### src/rtl/mem_stream_pkg.sv
// Shared types, constants and helpers for the memory stream reader.
package mem_stream_pkg;

  localparam int ADDR_W     = 16;
  localparam int MEM_RD_LAT = 2;

  typedef enum logic [1:0] {
    ST_IDLE  = 2'd0,
    ST_RUN   = 2'd1,
    ST_FLUSH = 2'd2,
    ST_DONE  = 2'd3
  } state_e;

  // Number of set bits in the in-flight tag pipeline.
  function automatic logic [7:0] ones_count(input logic [MEM_RD_LAT-1:0] v);
    logic [7:0] n;
    n = 8'd0;
    for (int i = 0; i < MEM_RD_LAT; i++) begin
      n = n + {7'd0, v[i]};
    end
    return n;
  endfunction

endpackage

### src/rtl/stream_fifo.sv
// Synchronous first-word-fall-through FIFO with occupancy count and clear.
module stream_fifo #(
  parameter int WIDTH = 16,
  parameter int DEPTH = 4
) (
  input  logic                     clk,
  input  logic                     rst_n,
  input  logic                     clear,
  input  logic                     push,
  input  logic [WIDTH-1:0]         push_data,
  input  logic                     pop,
  output logic [WIDTH-1:0]         pop_data,
  output logic [$clog2(DEPTH):0]   count
);

  localparam int          AW   = $clog2(DEPTH);
  localparam logic [AW:0] FULL = (AW+1)'(DEPTH);

  logic [WIDTH-1:0] mem_r [DEPTH];
  logic [AW-1:0]    wr_ptr_r;
  logic [AW-1:0]    rd_ptr_r;
  logic [AW:0]      count_r;
  logic             push_ok_s;
  logic             pop_ok_s;

  // Qualify requests against current occupancy.
  always_comb begin
    pop_ok_s  = pop && (count_r != {(AW+1){1'b0}});
    push_ok_s = push && ((count_r != FULL) || pop_ok_s);
  end

  // Pointers and occupancy.
  always_ff @(posedge clk or negedge rst_n) begin
    if (!rst_n) begin
      wr_ptr_r <= {AW{1'b0}};
      rd_ptr_r <= {AW{1'b0}};
      count_r  <= {(AW+1){1'b0}};
    end else if (clear) begin
      wr_ptr_r <= {AW{1'b0}};
      rd_ptr_r <= {AW{1'b0}};
      count_r  <= {(AW+1){1'b0}};
    end else begin
      if (push_ok_s) wr_ptr_r <= wr_ptr_r + AW'(1);
      if (pop_ok_s)  rd_ptr_r <= rd_ptr_r + AW'(1);
      case ({push_ok_s, pop_ok_s})
        2'b10:   count_r <= count_r + (AW+1)'(1);
        2'b01:   count_r <= count_r - (AW+1)'(1);
        default: count_r <= count_r;
      endcase
    end
  end

  // Storage array.
  always_ff @(posedge clk or negedge rst_n) begin
    if (!rst_n) begin
      for (int i = 0; i < DEPTH; i++) mem_r[i] <= {WIDTH{1'b0}};
    end else if (push_ok_s && !clear) begin
      mem_r[wr_ptr_r] <= push_data;
    end
  end

  assign pop_data = (count_r != {(AW+1){1'b0}}) ? mem_r[rd_ptr_r] : {WIDTH{1'b0}};
  assign count    = count_r;

endmodule

### src/rtl/mem_stream_reader.sv
// Streams LENGTH words from a registered-read memory starting at BASE as a
// valid/ready stream, with optional endless looping and abort/flush.
module mem_stream_reader
  import mem_stream_pkg::*;
#(
  parameter int WIDTH      = 16,
  parameter int FIFO_DEPTH = 4
) (
  input  logic              clk,
  input  logic              rst_n,
  input  logic              start,
  input  logic [15:0]       base_addr,
  input  logic [15:0]       length,
  input  logic              loop,
  input  logic              abort,
  output logic [15:0]       mem_rd_addr,
  input  logic [WIDTH-1:0]  mem_rd_data,
  output logic [WIDTH-1:0]  out_data,
  output logic              out_valid,
  input  logic              out_ready,
  output logic              busy,
  output logic              done
);

  localparam int CW = $clog2(FIFO_DEPTH);

  state_e              state_r;
  state_e              state_nx_s;
  logic [ADDR_W-1:0]   base_r;
  logic [ADDR_W-1:0]   len_r;
  logic                loop_r;
  logic [ADDR_W-1:0]   issue_cnt_r;
  logic [ADDR_W-1:0]   acc_cnt_r;
  logic [MEM_RD_LAT-1:0] tag_r;
  logic [CW:0]         fifo_count_s;
  logic [CW+1:0]       occ_s;
  logic                start_acc_s;
  logic                issue_s;
  logic [ADDR_W-1:0]   issue_addr_s;
  logic [ADDR_W-1:0]   issue_cnt_nx_s;
  logic                push_s;
  logic                pop_s;
  logic                clear_s;
  logic                last_xfer_s;
  logic                busy_nx_s;
  logic                done_nx_s;

  // Credit, transfer and issue decisions.
  always_comb begin
    start_acc_s    = (state_r == ST_IDLE) && start;
    occ_s          = (CW+2)'(fifo_count_s) + (CW+2)'(ones_count(tag_r));
    pop_s          = out_valid && out_ready;
    last_xfer_s    = pop_s && !loop_r && (acc_cnt_r == len_r - 16'd1);
    push_s         = tag_r[MEM_RD_LAT-1] && (state_r == ST_RUN) && !abort;
    clear_s        = (state_r == ST_RUN) && abort;
    issue_s        = 1'b0;
    issue_addr_s   = mem_rd_addr;
    issue_cnt_nx_s = issue_cnt_r;
    if (start_acc_s) begin
      issue_s        = (length != 16'd0);
      issue_addr_s   = base_addr;
      issue_cnt_nx_s = (loop && (length == 16'd1)) ? 16'd0 : 16'd1;
    end else if ((state_r == ST_RUN) && !abort && (occ_s < (CW+2)'(FIFO_DEPTH)) &&
                 (loop_r || (issue_cnt_r < len_r))) begin
      issue_s        = 1'b1;
      issue_addr_s   = base_r + issue_cnt_r;
      issue_cnt_nx_s = (loop_r && (issue_cnt_r == len_r - 16'd1)) ? 16'd0 : issue_cnt_r + 16'd1;
    end else begin
      issue_s        = 1'b0;
    end
  end

  // Next-state logic.
  always_comb begin
    state_nx_s = state_r;
    case (state_r)
      ST_IDLE: begin
        if (start) state_nx_s = (length == 16'd0) ? ST_DONE : ST_RUN;
        else       state_nx_s = ST_IDLE;
      end
      ST_RUN: begin
        if (abort)            state_nx_s = ST_FLUSH;
        else if (last_xfer_s) state_nx_s = ST_DONE;
        else                  state_nx_s = ST_RUN;
      end
      ST_FLUSH: begin
        if (tag_r == {MEM_RD_LAT{1'b0}}) state_nx_s = ST_IDLE;
        else                             state_nx_s = ST_FLUSH;
      end
      ST_DONE: state_nx_s = ST_IDLE;
      default: state_nx_s = ST_IDLE;
    endcase
  end

  // Status outputs decoded from the upcoming state so they register cleanly.
  always_comb begin
    busy_nx_s = (state_nx_s != ST_IDLE);
    done_nx_s = (state_nx_s == ST_DONE);
  end

  // State and registered status.
  always_ff @(posedge clk or negedge rst_n) begin
    if (!rst_n) begin
      state_r <= ST_IDLE;
      busy    <= 1'b0;
      done    <= 1'b0;
    end else begin
      state_r <= state_nx_s;
      busy    <= busy_nx_s;
      done    <= done_nx_s;
    end
  end

  // Transfer parameters captured on an accepted start.
  always_ff @(posedge clk or negedge rst_n) begin
    if (!rst_n) begin
      base_r <= 16'h0000;
      len_r  <= 16'h0000;
      loop_r <= 1'b0;
    end else if (start_acc_s) begin
      base_r <= base_addr;
      len_r  <= length;
      loop_r <= loop;
    end
  end

  // Read issue: address register plus tag shift matching the memory latency.
  always_ff @(posedge clk or negedge rst_n) begin
    if (!rst_n) begin
      mem_rd_addr <= 16'h0000;
      issue_cnt_r <= 16'h0000;
      tag_r       <= {MEM_RD_LAT{1'b0}};
    end else begin
      tag_r <= {tag_r[MEM_RD_LAT-2:0], issue_s};
      if (issue_s) begin
        mem_rd_addr <= issue_addr_s;
        issue_cnt_r <= issue_cnt_nx_s;
      end
    end
  end

  // Completion is judged on accepted output words, not issued reads.
  always_ff @(posedge clk or negedge rst_n) begin
    if (!rst_n) begin
      acc_cnt_r <= 16'h0000;
    end else if (start_acc_s) begin
      acc_cnt_r <= 16'h0000;
    end else if (pop_s && (state_r == ST_RUN)) begin
      acc_cnt_r <= acc_cnt_r + 16'd1;
    end
  end

  stream_fifo #(
    .WIDTH (WIDTH),
    .DEPTH (FIFO_DEPTH)
  ) u_fifo (
    .clk       (clk),
    .rst_n     (rst_n),
    .clear     (clear_s),
    .push      (push_s),
    .push_data (mem_rd_data),
    .pop       (pop_s),
    .pop_data  (out_data),
    .count     (fifo_count_s)
  );

  assign out_valid = (fifo_count_s != {(CW+1){1'b0}});

endmodule

### config.mk
export PLATFORM = ihp-sg13g2
export DESIGN_NAME = mem_stream_reader
export DESIGN_NICKNAME = d
export VERILOG_FILES = /design/src/rtl/mem_stream_pkg.sv /design/src/rtl/stream_fifo.sv /design/src/rtl/mem_stream_reader.sv
export SDC_FILE = /design/constraint.sdc
export NUM_CORES = 1
export LEC_CHECK = 0
export BUFFER_PORTS_ARGS = -buffer_cell sg13g2_buf_2
export CORE_ASPECT_RATIO = 0.6
export CORE_UTILIZATION = 55
export CTS_CLUSTER_DIAMETER = 150
export DETAILED_ROUTE_END_ITERATION = 8
export PLACE_DENSITY = 0.74
export SYNTH_ARGS = -nofsm -noshare
export SYNTH_HDL_FRONTEND = slang
export SYNTH_HIERARCHICAL = 1
export SYNTH_SLANG_ARGS = --single-unit
### constraint.sdc
create_clock -name clk -period 2.49 [get_ports clk]
set_clock_uncertainty 0.1 [all_clocks]
set_input_delay 0.498 -clock clk [delete_from_list [all_inputs] [get_ports clk]]
set_output_delay 0.498 -clock clk [all_outputs]
set_load 0.01 [all_outputs]
# Word-level counts from Yosys, hierarchy flattened
# Index checks and enable logic that the tools add are counted.
# totals
register_bits,158
inputBits,54
out_inout_bits,35
elab_cells,107
# op_classes
addsub,10
n_lt_le_gt_ge,5
n_eq_ne,10
n_mux,29
bitwise_logic,2
reduce_logical,34
# op_table
operator,count
two-way mux 16 bit,11
bitwise mux 64 bit,1
"adder 16 x 1 -> 16 bit, second input constant",2
binary-select mux 16 bit (select 2 bit),1
demux 16 bit (select 2 bit),1
== test 16 bit,2
two-way mux 2 bit,9
logical AND 1 bit,17
adder 16 bit,1
"== test 16 x 1 -> 1 bit, second input constant",1
logical NOT 16 bit,1
less-than comparator 16 bit,1
nonzero test 16 bit,1
"subtractor 16 x 1 -> 16 bit, second input constant",1
nonzero test 2 bit,5
"== test 2 bit, second input constant",4
case mux 2 bit (4 select lines),1
">= comparator 3 bit, second input constant",2
NOT 2 -> 3 bit,2
case mux 3 bit (2 select lines),1
nonzero test 3 bit,2
"adder 2 x 1 -> 2 bit, second input constant",2
adder 3 x 2 -> 4 bit,1
"== test 2 x 1 -> 1 bit, second input constant",2
12 further kinds,18

# Longest topological paths before layout
# Gate-level depths: netlist of the first run.
# logic_depth
ltp_word,8
ltp_mapped,13

# By module
# The synthesis of the first run kept the hierarchy.
# modules_own_cells
module,n_inst,cells_each,area_per_inst_um2
mem_stream_reader,1,744,11116.5
stream_fifo,1,226,6170.7

# Worst setup path after synthesis of the first run
# OpenSTA, ideal clock, no wires.
# synth_timing
kind,in2reg
from,input out_ready
to,register acc_cnt_r[15]
t_arrival_ns,1.797
slack_ns,0.471
path_stages,9
n_path_buf,0
cell_sequence,nand3b_1 > nor4_2 > and3_1 > nand4_1 > nor4_1 > and2_1 > nand3_1 > xor2_1 > nor2_1
# synth_between
elab_chain_len,3
# synth_rtl
element,line_no,source
"start, declared",mem_stream_reader.sv:20,"input logic out_ready,"
logical AND 1 bit,mem_stream_reader.sv:52,pop_s = out_valid && out_ready;
logical AND 1 bit,mem_stream_reader.sv:148,end else if (pop_s && (state_r == ST_RUN)) begin
nonzero test 2 bit (no line),-,
"end signal, assigned",mem_stream_reader.sv:149,acc_cnt_r <= acc_cnt_r + 16'd1;
"end, declared",mem_stream_reader.sv:33,logic [ADDR_W-1:0] acc_cnt_r;
# Every way passes these cells.
# A chain may end at the register's enable or synchronous reset.

# Worst setup path in the final report of the first run
# layout_timing
from,register len_r[0]
to,register issue_cnt_r[14]
# layout_between
elab_chain_len,6
word_cells_on_any_way,13
# layout_rtl
element,line_no,source
"start, declared",mem_stream_reader.sv:30,logic [ADDR_W-1:0] len_r;
"start signal, assigned",mem_stream_reader.sv:122,len_r <= length;
subtractor 16 x 1 -> 16 bit or less-than comparator 16 bit (tied branches),"mem_stream_reader.sv:67, mem_stream_reader.sv:64",
== test 16 bit or logical OR 1 bit (tied branches),"mem_stream_reader.sv:67, mem_stream_reader.sv:64",
"logical AND 1 bit, on equally long branches","mem_stream_reader.sv:67, mem_stream_reader.sv:63",
two-way mux 16 bit or two-way mux 1 bit (tied branches),"mem_stream_reader.sv:67, mem_stream_reader.sv:63",
two-way mux 16 bit or two-way mux 1 bit (tied branches),"mem_stream_reader.sv:63, mem_stream_reader.sv:59",
two-way mux 16 bit or AND reduction 2 bit (tied branches),-,
"end signal, assigned",mem_stream_reader.sv:137,issue_cnt_r <= issue_cnt_nx_s;
"end, declared",mem_stream_reader.sv:32,logic [ADDR_W-1:0] issue_cnt_r;
# Several ways; a longest one is shown, not always the timed one. The select of a mux whose other input is x is not followed.

==> impl_metrics.csv, run 1 <==
group,metric,value,unit
status,status,"finished with violations",
status,failed_checks,"fanout limit",
timing,max_clock_freq,0.4513,GHz
hold_path,hold_path_startpoint,"tag_r[0]",
setup_path,cp.required,2.63,ns
setup_path,cpLargestDelayFamily,"simple AND/OR/NAND/NOR gates",
setup_path,rr_endpoint,"issue_cnt_r[14]",
timing,rsz0062_at_grt,"false",
place,dp_cells,1101,
logic_synthesis,yosysTopAreaCell,"dfrbpq_1",
power_and_ir_drop,powerDensity,568.4,mW/mm2
timing,max_slew_margin,84.85,%
setup_path,cp-end-kind,"flop",
floorplanning,die_h,172.3,um
routing,vias_per_cell,6.366,
logic_synthesis,postSynthCellCount,970,
clocking,cts_tree,"done",
routing,drtIter0Drc,425,
routing,drc_errors,0,
setup_path,timing.rr.start,"len_r[0]",
logic_synthesis,yosys.cell_types.count,41,
routing,vias,7334,
floorplanning,taps,0,
place,io_buffers,88,
floorplanning,rows,35,
clocking,cts.repair.resized,0,
clocking,cts_buffers,49,
power_and_ir_drop,swShare,26.79,%
timing,min_period,2.216,ns
setup_path,r2r_cells,12,
power_and_ir_drop,power_frac_seq,46.2,%
power_and_ir_drop,switching_power,2948,uW
setup_path,startpoint_type,"flop",
clocking,cts_sinks,158,
clocking,clk_path_buf_depth,3,
timing,finalCritPeriodShare,89.00,%
timing,hold_viol,0,
layout,fin_cells,1152,
timing,slew_violations,0,
clocking,h-tree-depth,5,
global_routing,grt_first_pass_wirelength,50560,um
floorplanning,start_util,57.19,%
layout,drive_gt1_share,14.93,%
global_routing,grt_max_degree,17,
setup_path,crit_arrival,2.36,ns
global_routing,antenna_found_initial,0,
setup_path,path_cells,"buf_1, or3_2, nor3_1, xnor2_1, o21ai_1, a22oi_1, nor3_1, nand4_1, buf_2, buf_1, nand4_1, nand3_1",
floorplanning,die-area,0.04547,mm2
logic_synthesis,synth_flop_cell,"dfrbpq_1",
timing,setup_tns,0,ns
hold_path,hold_path_depth,0,
place,dp_slack,0.09796,ns
routing,drt_pre_antenna_iters,4,
layout,antenna_cells,0,
logic_synthesis,ys_ff_latch,158,
setup_path,worstPathMaxFanout,8,
timing,drv_fanout,1,
logic_synthesis,syn-cell-area,0.01729,mm2
logic_synthesis,ys_warn_count,4,
hold_path,hp-class,"flop to flop",
place,place_hpwl,24960,um
layout,syn2layout_area_growth,12.00,%
setup_path,reg2reg_slack,0.27,ns
power_and_ir_drop,clock_power_share,25.4,%
floorplanning,core,0.03023,mm2
layout,final_common_cell,"dfrbpq_1",
clocking,clock_latency,0.37,ns
clocking,hold_buffers,0,
global_routing,grtUsageTotal,9.431,%
logic_synthesis,ys_seq_area_share,44.77,%
logic_synthesis,syn_area_per_cell,17.82,um2
power_and_ir_drop,power.total,11000,uW
routing,metal2_length,15680,um
layout,fillers,1464,
clocking,root_buffer,"buf_8",
power_and_ir_drop,p_int,8056,uW
global_routing,grt_pass1_vias,7764,
logic_synthesis,synth.top_cell.area_share,44.77,%
setup_path,critPathBufInv,3,
layout,multi_input_area,0.008194,mm2
routing,wl_metal3,16260,um
logic_synthesis,syn-num-nets,1024,
hold_path,holdPathEnd,"tag_r[1]",
setup_path,cp_slowest_cell,"nor3_1",
layout,layout_common_cells,"dfrbpq_1 (158), buf_1 (109), buf_2 (94), mux2_1 (85), nor2_1 (81)",
place,place_congestion,0.4777,
power_and_ir_drop,vdd_drop_max,8.571,mV
power_and_ir_drop,pwr-share-comb,28.4,%
routing,antenna_left,0,
routing,wl_per_cell,28.17,um
timing,setup_ws,0.2739,ns
clocking,post-cts-setup-buffer-count,0,
setup_path,crit_type,"flop to flop",
setup_path,crit_cells,12,
power_and_ir_drop,leakage,0.8121,uW
clocking,cts.clk_slew.worst_paths,0.03,ns
layout,final_util,64.05,%
floorplanning,die_w,263.9,um
setup_path,cpPeakStageDelay,0.28,ns
layout,register_area,0.007740,mm2
layout,nNetsFinal,1206,
routing,metal4_length,484,um
global_routing,grt_overflow,0,
timing,final-setup-viol-count,0,
timing,worst_slew_pin_slew,0.3800,ns
routing,route.final.wire_length,32450,um
floorplanning,pin_count,89,
logic_synthesis,synth.area.top_cells,"dfrbpq_1 (45%), mux2_1 (8.9%), xnor2_1 (4.3%), o21ai_1 (3.7%), mux4_1 (3.5%)",
run,cap_viol_max_count,0,
==> synthesized netlist by cell type (8+ instances only) <==
master / n
nand2_1: 70
nand3b_1: 9
a22oi_1: 10
mux2_2: 13
nor2_1: 81
and2_1: 18
or2_1: 9
a221oi_1: 8
xnor2_1: 51
a21o_1: 11
nand2b_1: 14
mux4_1: 16
buf_1: 35
nand4_1: 40
mux2_1: 85
inv_1: 40
buf_8: 19
buf_4: 10
a21oi_1: 29
dfrbpq_1: 158
nor3_1: 26
nor4_1: 11
nor2b_1: 37
nand3_1: 38
o21ai_1: 70
xor2_1: 22
==> stage by stage <==
stage	cell area, um2	hold WS, ns
floorplan	17290	0.1050
global placement	17850	0.1131
detailed placement	17850	0.1139
CTS	19360	0.1342
global route	19360	0.1432
finish	19360	0.1373
==> registers in the layout, indices dropped and copies added, names as in the netlist <==
signal / cells
state_r: 2
base_r: 16
mem_rd_addr: 16
u_fifo/count: 3
tag_r: 2
acc_cnt_r: 16
u_fifo/rd_ptr_r: 2
done: 1
len_r: 16
u_fifo/wr_ptr_r: 2
loop_r: 1
u_fifo/mem_r: 64
issue_cnt_r: 16
busy: 1
==> area by class of cell <==
cell class                      count  share of cell area (%)
Sequential cell                   158                   39.98
Multi-Input combinational cell    696                   42.32
Timing Repair Buffer              206                   8.715
Clock inverter                      2                 0.05623
Inverter                           41                   1.162
Clock buffer                       49                   7.769
==> metal layers <==
| metal | global-route usage, % | share of wire [%] | vias to the layer above |
|---|---|---|---|
| Metal1 | - | - | 3881 |
| Metal2 | 20.98 | 48 | 3336 |
| Metal3 | 17.10 | 50 | 110 |
| Metal4 | 0 | 1.5 | 7 |
| Metal5 | 0 | 0.099 | - |
==> power by group through the flow <==
| stage | combinational (uW) | clock [uW] | sequential [uW] |
|---|---|---|---|
| after floorplan | 2680 | 0 | 4910 |
| after global placement | 3000 | 0 | 5090 |
| after detailed placement | 3090 | 0 | 5100 |
| after CTS | 3110 | 2800 | 5080 |
| after global routing | 3430 | 2930 | 5160 |
| final | 3130 | 2790 | 5080 |
==> logic make-up after synthesis <==
group,Yosys count,share of synthesized area (%)
mux,114,13.95
compound gates,129,7.387
xor+xnor,73,6.129
buf+inv,116,7.830
flops,158,44.77
simple gates,380,19.93
==> how the worst max path moves through the flow <==
| stage | endpoint | startpoint | slack [ns] |
|---|---|---|---|
| detailed placement | done | length[2] | 0.1 |
| global route | issue_cnt_r[14] | len_r[0] | 0.11 |
| global placement | done | length[2] | 0.15 |
| CTS | issue_cnt_r[14] | len_r[1] | 0.30 |
| finish | issue_cnt_r[14] | len_r[0] | 0.27 |
| floorplan | acc_cnt_r[15] | out_ready | 0.47 |
Note: power is estimated with default switching activity, not from simulation.
==> inputs of run 2 (changes only) <==
- CORE_MARGIN: unset -> 25
==> run 2 against run 1 <==
  * The run still ends with fanout limit unresolved
  * Maximum frequency is 3.2% lower
  * Die area grew 15%
  * Setup slack worse by 0.073 ns
  * Sequential power about the same
  * Combinational power about the same
  * Count of clock-buffer cells in the layout is the same
==> impl_metrics.csv, run 2 (synthesized netlist as in run 1, its figures left out) <==
group,metric,value,unit
clocking,cts.repair.resized,0,
timing,hold_viol,0,
clocking,cts_tree,"done",
hold_path,hp-class,"flop to flop",
routing,vias_per_cell,6.490,
routing,vias,7431,
clocking,clock_latency,0.37,ns
global_routing,grt_pass1_vias,7756,
floorplanning,die_h,187.3,um
global_routing,grt_max_degree,17,
floorplanning,die-area,0.05224,mm2
run,cap_viol_max_count,0,
routing,wl_per_cell,29.00,um
global_routing,antenna_found_initial,0,
clocking,cts.clk_slew.worst_paths,0.03,ns
floorplanning,start_util,57.31,%
setup_path,cp-end-kind,"flop",
floorplanning,die_w,278.9,um
setup_path,cpLargestDelayFamily,"simple AND/OR/NAND/NOR gates",
setup_path,cpMostUsedCell,"buf_1",
setup_path,crit_type,"flop to flop",
layout,layout_common_cells,"dfrbpq_1 (158), buf_1 (99), buf_2 (95), mux2_1 (85), nor2_1 (81)",
clocking,hold_buffers,0,
global_routing,grtUsageTotal,8.335,%
timing,max_clock_freq,0.4368,GHz
timing,drv_fanout,1,
setup_path,startpoint_type,"flop",
setup_path,worstPathMaxFanout,8,
floorplanning,pin_count,89,
global_routing,grt_util_metal2,18.24,%
global_routing,grt-busiest-layer,"Metal2",
clocking,root_buffer,"buf_8",
layout,top_register,"u_fifo/mem_r",
layout,nNetsFinal,1199,
timing,final-setup-viol-count,0,
timing,min_period,2.290,ns
place,place_hpwl,25510,um
global_routing,gr-usage-metal3,15.31,%
setup_path,path_cells,"buf_1, or3_2, nor3_1, xnor2_1, o21ai_1, a22oi_1, nor3_1, nand4_1, buf_1, buf_1, nand4_1, nand3_1",
power_and_ir_drop,power.total,11020,uW
routing,route.final.wire_length,33200,um
global_routing,grt_first_pass_wirelength,51960,um
clocking,cts_sinks,158,
floorplanning,rows,35,
timing,rsz0062_at_grt,"false",
timing,finalCritPeriodShare,91.95,%
setup_path,cpPeakStageDelay,0.28,ns
power_and_ir_drop,leakage,0.8098,uW
clocking,cts_buffers,49,
clocking,clk_path_buf_depth,3,
setup_path,cp.required,2.63,ns
floorplanning,taps,0,
layout,largest_register_ffs,64,
power_and_ir_drop,powerDensity,570.0,mW/mm2
status,failed_checks,"fanout limit",
power_and_ir_drop,vdd_drop_max,29.14,mV
setup_path,critPathBufInv,3,
place,io_buffers,88,
status,status,"finished with violations",
routing,drtIter0Drc,370,
place,place_congestion,0.4925,
clocking,h-tree-depth,5,
timing,setup_tns,0,ns
routing,drc_errors,0,
timing,worst_slew_pin_slew,0.4776,ns
timing,slew_violations,0,
layout,syn2layout_area_growth,11.85,%
clocking,post-cts-setup-buffer-count,0,
layout,antenna_cells,0,
timing,max_slew_margin,80.95,%
global_routing,grt_use_metal4,0,%
routing,drt_pre_antenna_iters,4,
setup_path,cp_slowest_cell,"nor3_1",
global_routing,grt_overflow,0,
routing,antenna_left,0,
setup_path,crit_arrival,2.43,ns
layout,final_common_cell,"dfrbpq_1",
layout,drive_gt1_share,15.28,%
floorplanning,core,0.03016,mm2
-- run 2: changes by cell type in the layout (fill, tap and decap cells not counted), sizes merged --
cell	before	now
buf	255	248
-- run 2: layout make-up --
class | instances | area [um2]
clock buffer | 49 | 1504
clock inverter | 2 | 10.89
fill | 1473 | 10830
inverter | 41 | 225.0
multi-input combinational | 696 | 8194
sequential | 158 | 7740
timing repair buffer | 199 | 1662
-- run 2: worst register-to-register path: cells and delay by family, from the launching register on --
family	cells	stage delay, ns
AOI/OAI and AO/OA	2	0.21
xor gates and xnor gates	1	0.12
buffers and inverters	3	0.49
DFF	1	0.19
and+or+nand+nor	6	1.05
-- run 2: where the power goes --
group          internal [uW]  total, uW  switching, uW
registers               4590       5090            499
logic                   1560       3150           1580
clock network           1910       2780            875
total                   8060      11000           2960
-- run 2: layer usage --
| layer | wire length [um] | vias to the layer above | share of wire, % |
|---|---|---|---|
| Metal2 | 16070 | 3382 | 48 |
| Metal1 | - | 3878 | - |
| Metal3 | 16370 | 165 | 49 |
| Metal4 | 659 | 6 | 2.0 |
| Metal5 | 101 | - | 0.30 |
-- run 2: path summary, 6_finish.rpt --
kind                          start                to  slack, ns  depth (start not counted)
max                        len_r[1]    issue_cnt_r[3]       0.20                         12
min                        tag_r[0]          tag_r[1]       0.14                          0
max reg2reg                len_r[1]    issue_cnt_r[3]       0.20                         12
min reg2reg                tag_r[0]          tag_r[1]       0.14                          0
max in group asynchronous     rst_n  u_fifo/mem_r[32]       1.32                          4
min in group asynchronous     rst_n  u_fifo/mem_r[54]       0.44                          2
-- run 2: through the flow --
stage	cells	cell area (um2)	worst slack [ns]	hold slack (ns)	util, %
2_1_floorplan	970	17290	0.4705	0.1050	-
3_3_place_gp	1094	17820	0.2306	0.1229	59.08
3_5_place_dp	1094	17820	0.08648	0.1283	59.08
4_1_cts	1145	19340	0.2834	0.1407	64.10
5_1_grt	1145	19340	0.09995	0.1647	64.10
6_report	1145	19340	0.2005	0.1437	64.10
==> inputs of run 3 (changes only) <==
- CORE_MARGIN: 25 -> unset
- CTS_BUF_LIST: unset -> sg13g2_buf_16
==> run 3 against run 2 <==
  * The flow still finishes with violations (fanout limit)
  * Core utilization is 2.3 points higher
  * Worst hold slack worse by 0.0094 ns
  * Global-route usage is 1.3 points higher
  * Via count about the same
  * Die area is 13% lower
  * Power is 10% higher
  * Setup slack better by 0.027 ns
  * Maximum frequency grew 1.2%
  * Combinational power about the same
  * Critical path type unchanged
  * Largest cell class unchanged
  * Largest power group unchanged
==> impl_metrics.csv, run 3 (synthesized netlist as in run 1, its figures left out) <==
group,metric,value,unit
timing,worst_slew_pin_slew,0.3410,ns
place,place_hpwl,24960,um
setup_path,timing.rr.start,"len_r[4]",
floorplanning,pin_count,89,
hold_path,hp-class,"flop to flop",
global_routing,grt_max_degree,17,
power_and_ir_drop,powerDensity,604.3,mW/mm2
floorplanning,taps,0,
global_routing,grt_first_pass_wirelength,51320,um
setup_path,startpoint_type,"flop",
setup_path,crit_type,"flop to flop",
clocking,cts_buffers,49,
status,status,"finished with violations",
layout,syn2layout_area_growth,16.15,%
layout,fillers,1401,
floorplanning,die_w,263.9,um
global_routing,grt-busiest-layer,"Metal2",
floorplanning,die-area,0.04547,mm2
routing,route.final.wire_length,32940,um
power_and_ir_drop,power_frac_seq,41.9,%
routing,drtIter0Drc,487,
power_and_ir_drop,switching_power,3128,uW
layout,antenna_cells,0,
global_routing,grt_overflow,0,
run,cap_viol_max_count,0,
layout,fin_cells,1152,
timing,final-setup-viol-count,0,
clocking,cts_tree,"done",
floorplanning,die_h,172.3,um
layout,nNetsFinal,1206,
global_routing,grt_pass1_vias,7793,
global_routing,grt_util_metal2,21.51,%
layout,largest_register_ffs,64,
setup_path,cp-end-kind,"flop",
layout,top_register,"u_fifo/mem_r",
power_and_ir_drop,p_int,9005,uW
global_routing,grtUsageTotal,9.593,%
setup_path,crit_arrival,2.32,ns
setup_path,cp.required,2.55,ns
timing,min_period,2.262,ns
place,place_congestion,0.4777,
clocking,h-tree-depth,5,
timing,holdWs,0.1342,ns
power_and_ir_drop,vdd_drop_max,9.396,mV
place,dp_cells,1101,
clocking,cts_sinks,158,
timing,setup_ws,0.2277,ns
power_and_ir_drop,power.total,12130,uW
routing,vias,7434,
routing,vias_per_cell,6.453,
clocking,post-cts-setup-buffer-count,0,
timing,rsz0062_at_grt,"false",
power_and_ir_drop,pwr-share-comb,26.0,%
clocking,root_buffer,"buf_16",
place,dp_slack,0.09796,ns
routing,wl_per_cell,28.59,um
global_routing,grt_use_metal4,0.05871,%
routing,drc_errors,0,
timing,max_slew_margin,86.40,%
timing,max_clock_freq,0.4420,GHz
floorplanning,core,0.03023,mm2
layout,final_common_cell,"dfrbpq_1",
routing,drt_pre_antenna_iters,4,
power_and_ir_drop,clock_power_share,32.1,%
clocking,clock_latency,0.28,ns
layout,layout_common_cells,"dfrbpq_1 (158), buf_1 (109), buf_2 (94), mux2_1 (85), nor2_1 (81)",
timing,finalCritPeriodShare,90.86,%
timing,drv_fanout,1,
setup_path,crit_start,"len_r[4]",
floorplanning,rows,35,
routing,antenna_left,0,
place,io_buffers,88,
power_and_ir_drop,swShare,25.78,%
floorplanning,start_util,57.19,%
global_routing,antenna_found_initial,0,
clocking,cts.repair.resized,0,
clocking,cts.clk_slew.worst_paths,0.02,ns
timing,setup_tns,0,ns
timing,hold_viol,0,
setup_path,worstPathMaxFanout,8,
timing,slew_violations,0,
hold_path,hold_path_startpoint,"tag_r[0]",
layout,drive_gt1_share,14.93,%
status,failed_checks,"fanout limit",
power_and_ir_drop,leakage,0.7919,uW
global_routing,gr-usage-metal3,17.22,%
clocking,hold_buffers,0,
clocking,clk_path_buf_depth,3,
-- run 3: final cells by class --
| type | count | area (um2) | share of cell area (%) |
|---|---|---|---|
| multi-input combinational | 696 | 8194 | 40.81 |
| sequential | 158 | 7740 | 38.55 |
| clock buffer | 49 | 2223 | 11.07 |
| timing repair buffer | 206 | 1687 | 8.403 |
| inverter | 41 | 225.0 | 1.120 |
| clock inverter | 2 | 10.89 | 0.05422 |
-- run 3: through the flow --
step	instance area [um2]	utilization [%]
after floorplan	17290	-
after global placement	17850	59.04
after detailed placement	17850	59.04
after CTS	20080	66.43
after global routing	20080	66.43
final	20080	66.43
-- run 3: worst max-delay path, stage by stage (launching register included) --
cell and delay [ns]:
dfrbpq_1 0.23, nor3_2 0.20, nand4_1 0.32, nor4_2 0.21, buf_1 0.17, nor3_1 0.06
a21oi_1 0.11, o21ai_1 0.11, nand4_1 0.07, buf_2 0.14, buf_1 0.19, nand4_1 0.17
nand3_1 0.07
-- run 3: power groups by stage --
stage / clock network [uW] / registers (uW) / logic [uW]
CTS: 3910 / 5090 / 3120
global route: 4030 / 5170 / 3450
finish: 3900 / 5090 / 3150
detailed placement: 0 / 5100 / 3090
floorplan: 0 / 4910 / 2680
global placement: 0 / 5090 / 3000
-- run 3: path summary, 6_finish.rpt --
path | end | slack, ns | cells after the start
max | issue_cnt_r[1] | 0.23 | 12
min | tag_r[1] | 0.13 | 0
max reg2reg | issue_cnt_r[1] | 0.23 | 12
min reg2reg | tag_r[1] | 0.13 | 0
max in group asynchronous | u_fifo/mem_r[3] | 1.22 | 4
min in group asynchronous | len_r[12] | 0.52 | 2
-- run 3: layer usage --
metal | wire, um | part of all wire [%] | vias up
Metal1 | - | - | 3887
Metal2 | 15740 | 48 | 3424
Metal3 | 16470 | 50 | 119
Metal4 | 684 | 2.1 | 4
Metal5 | 33 | 0.10 | -
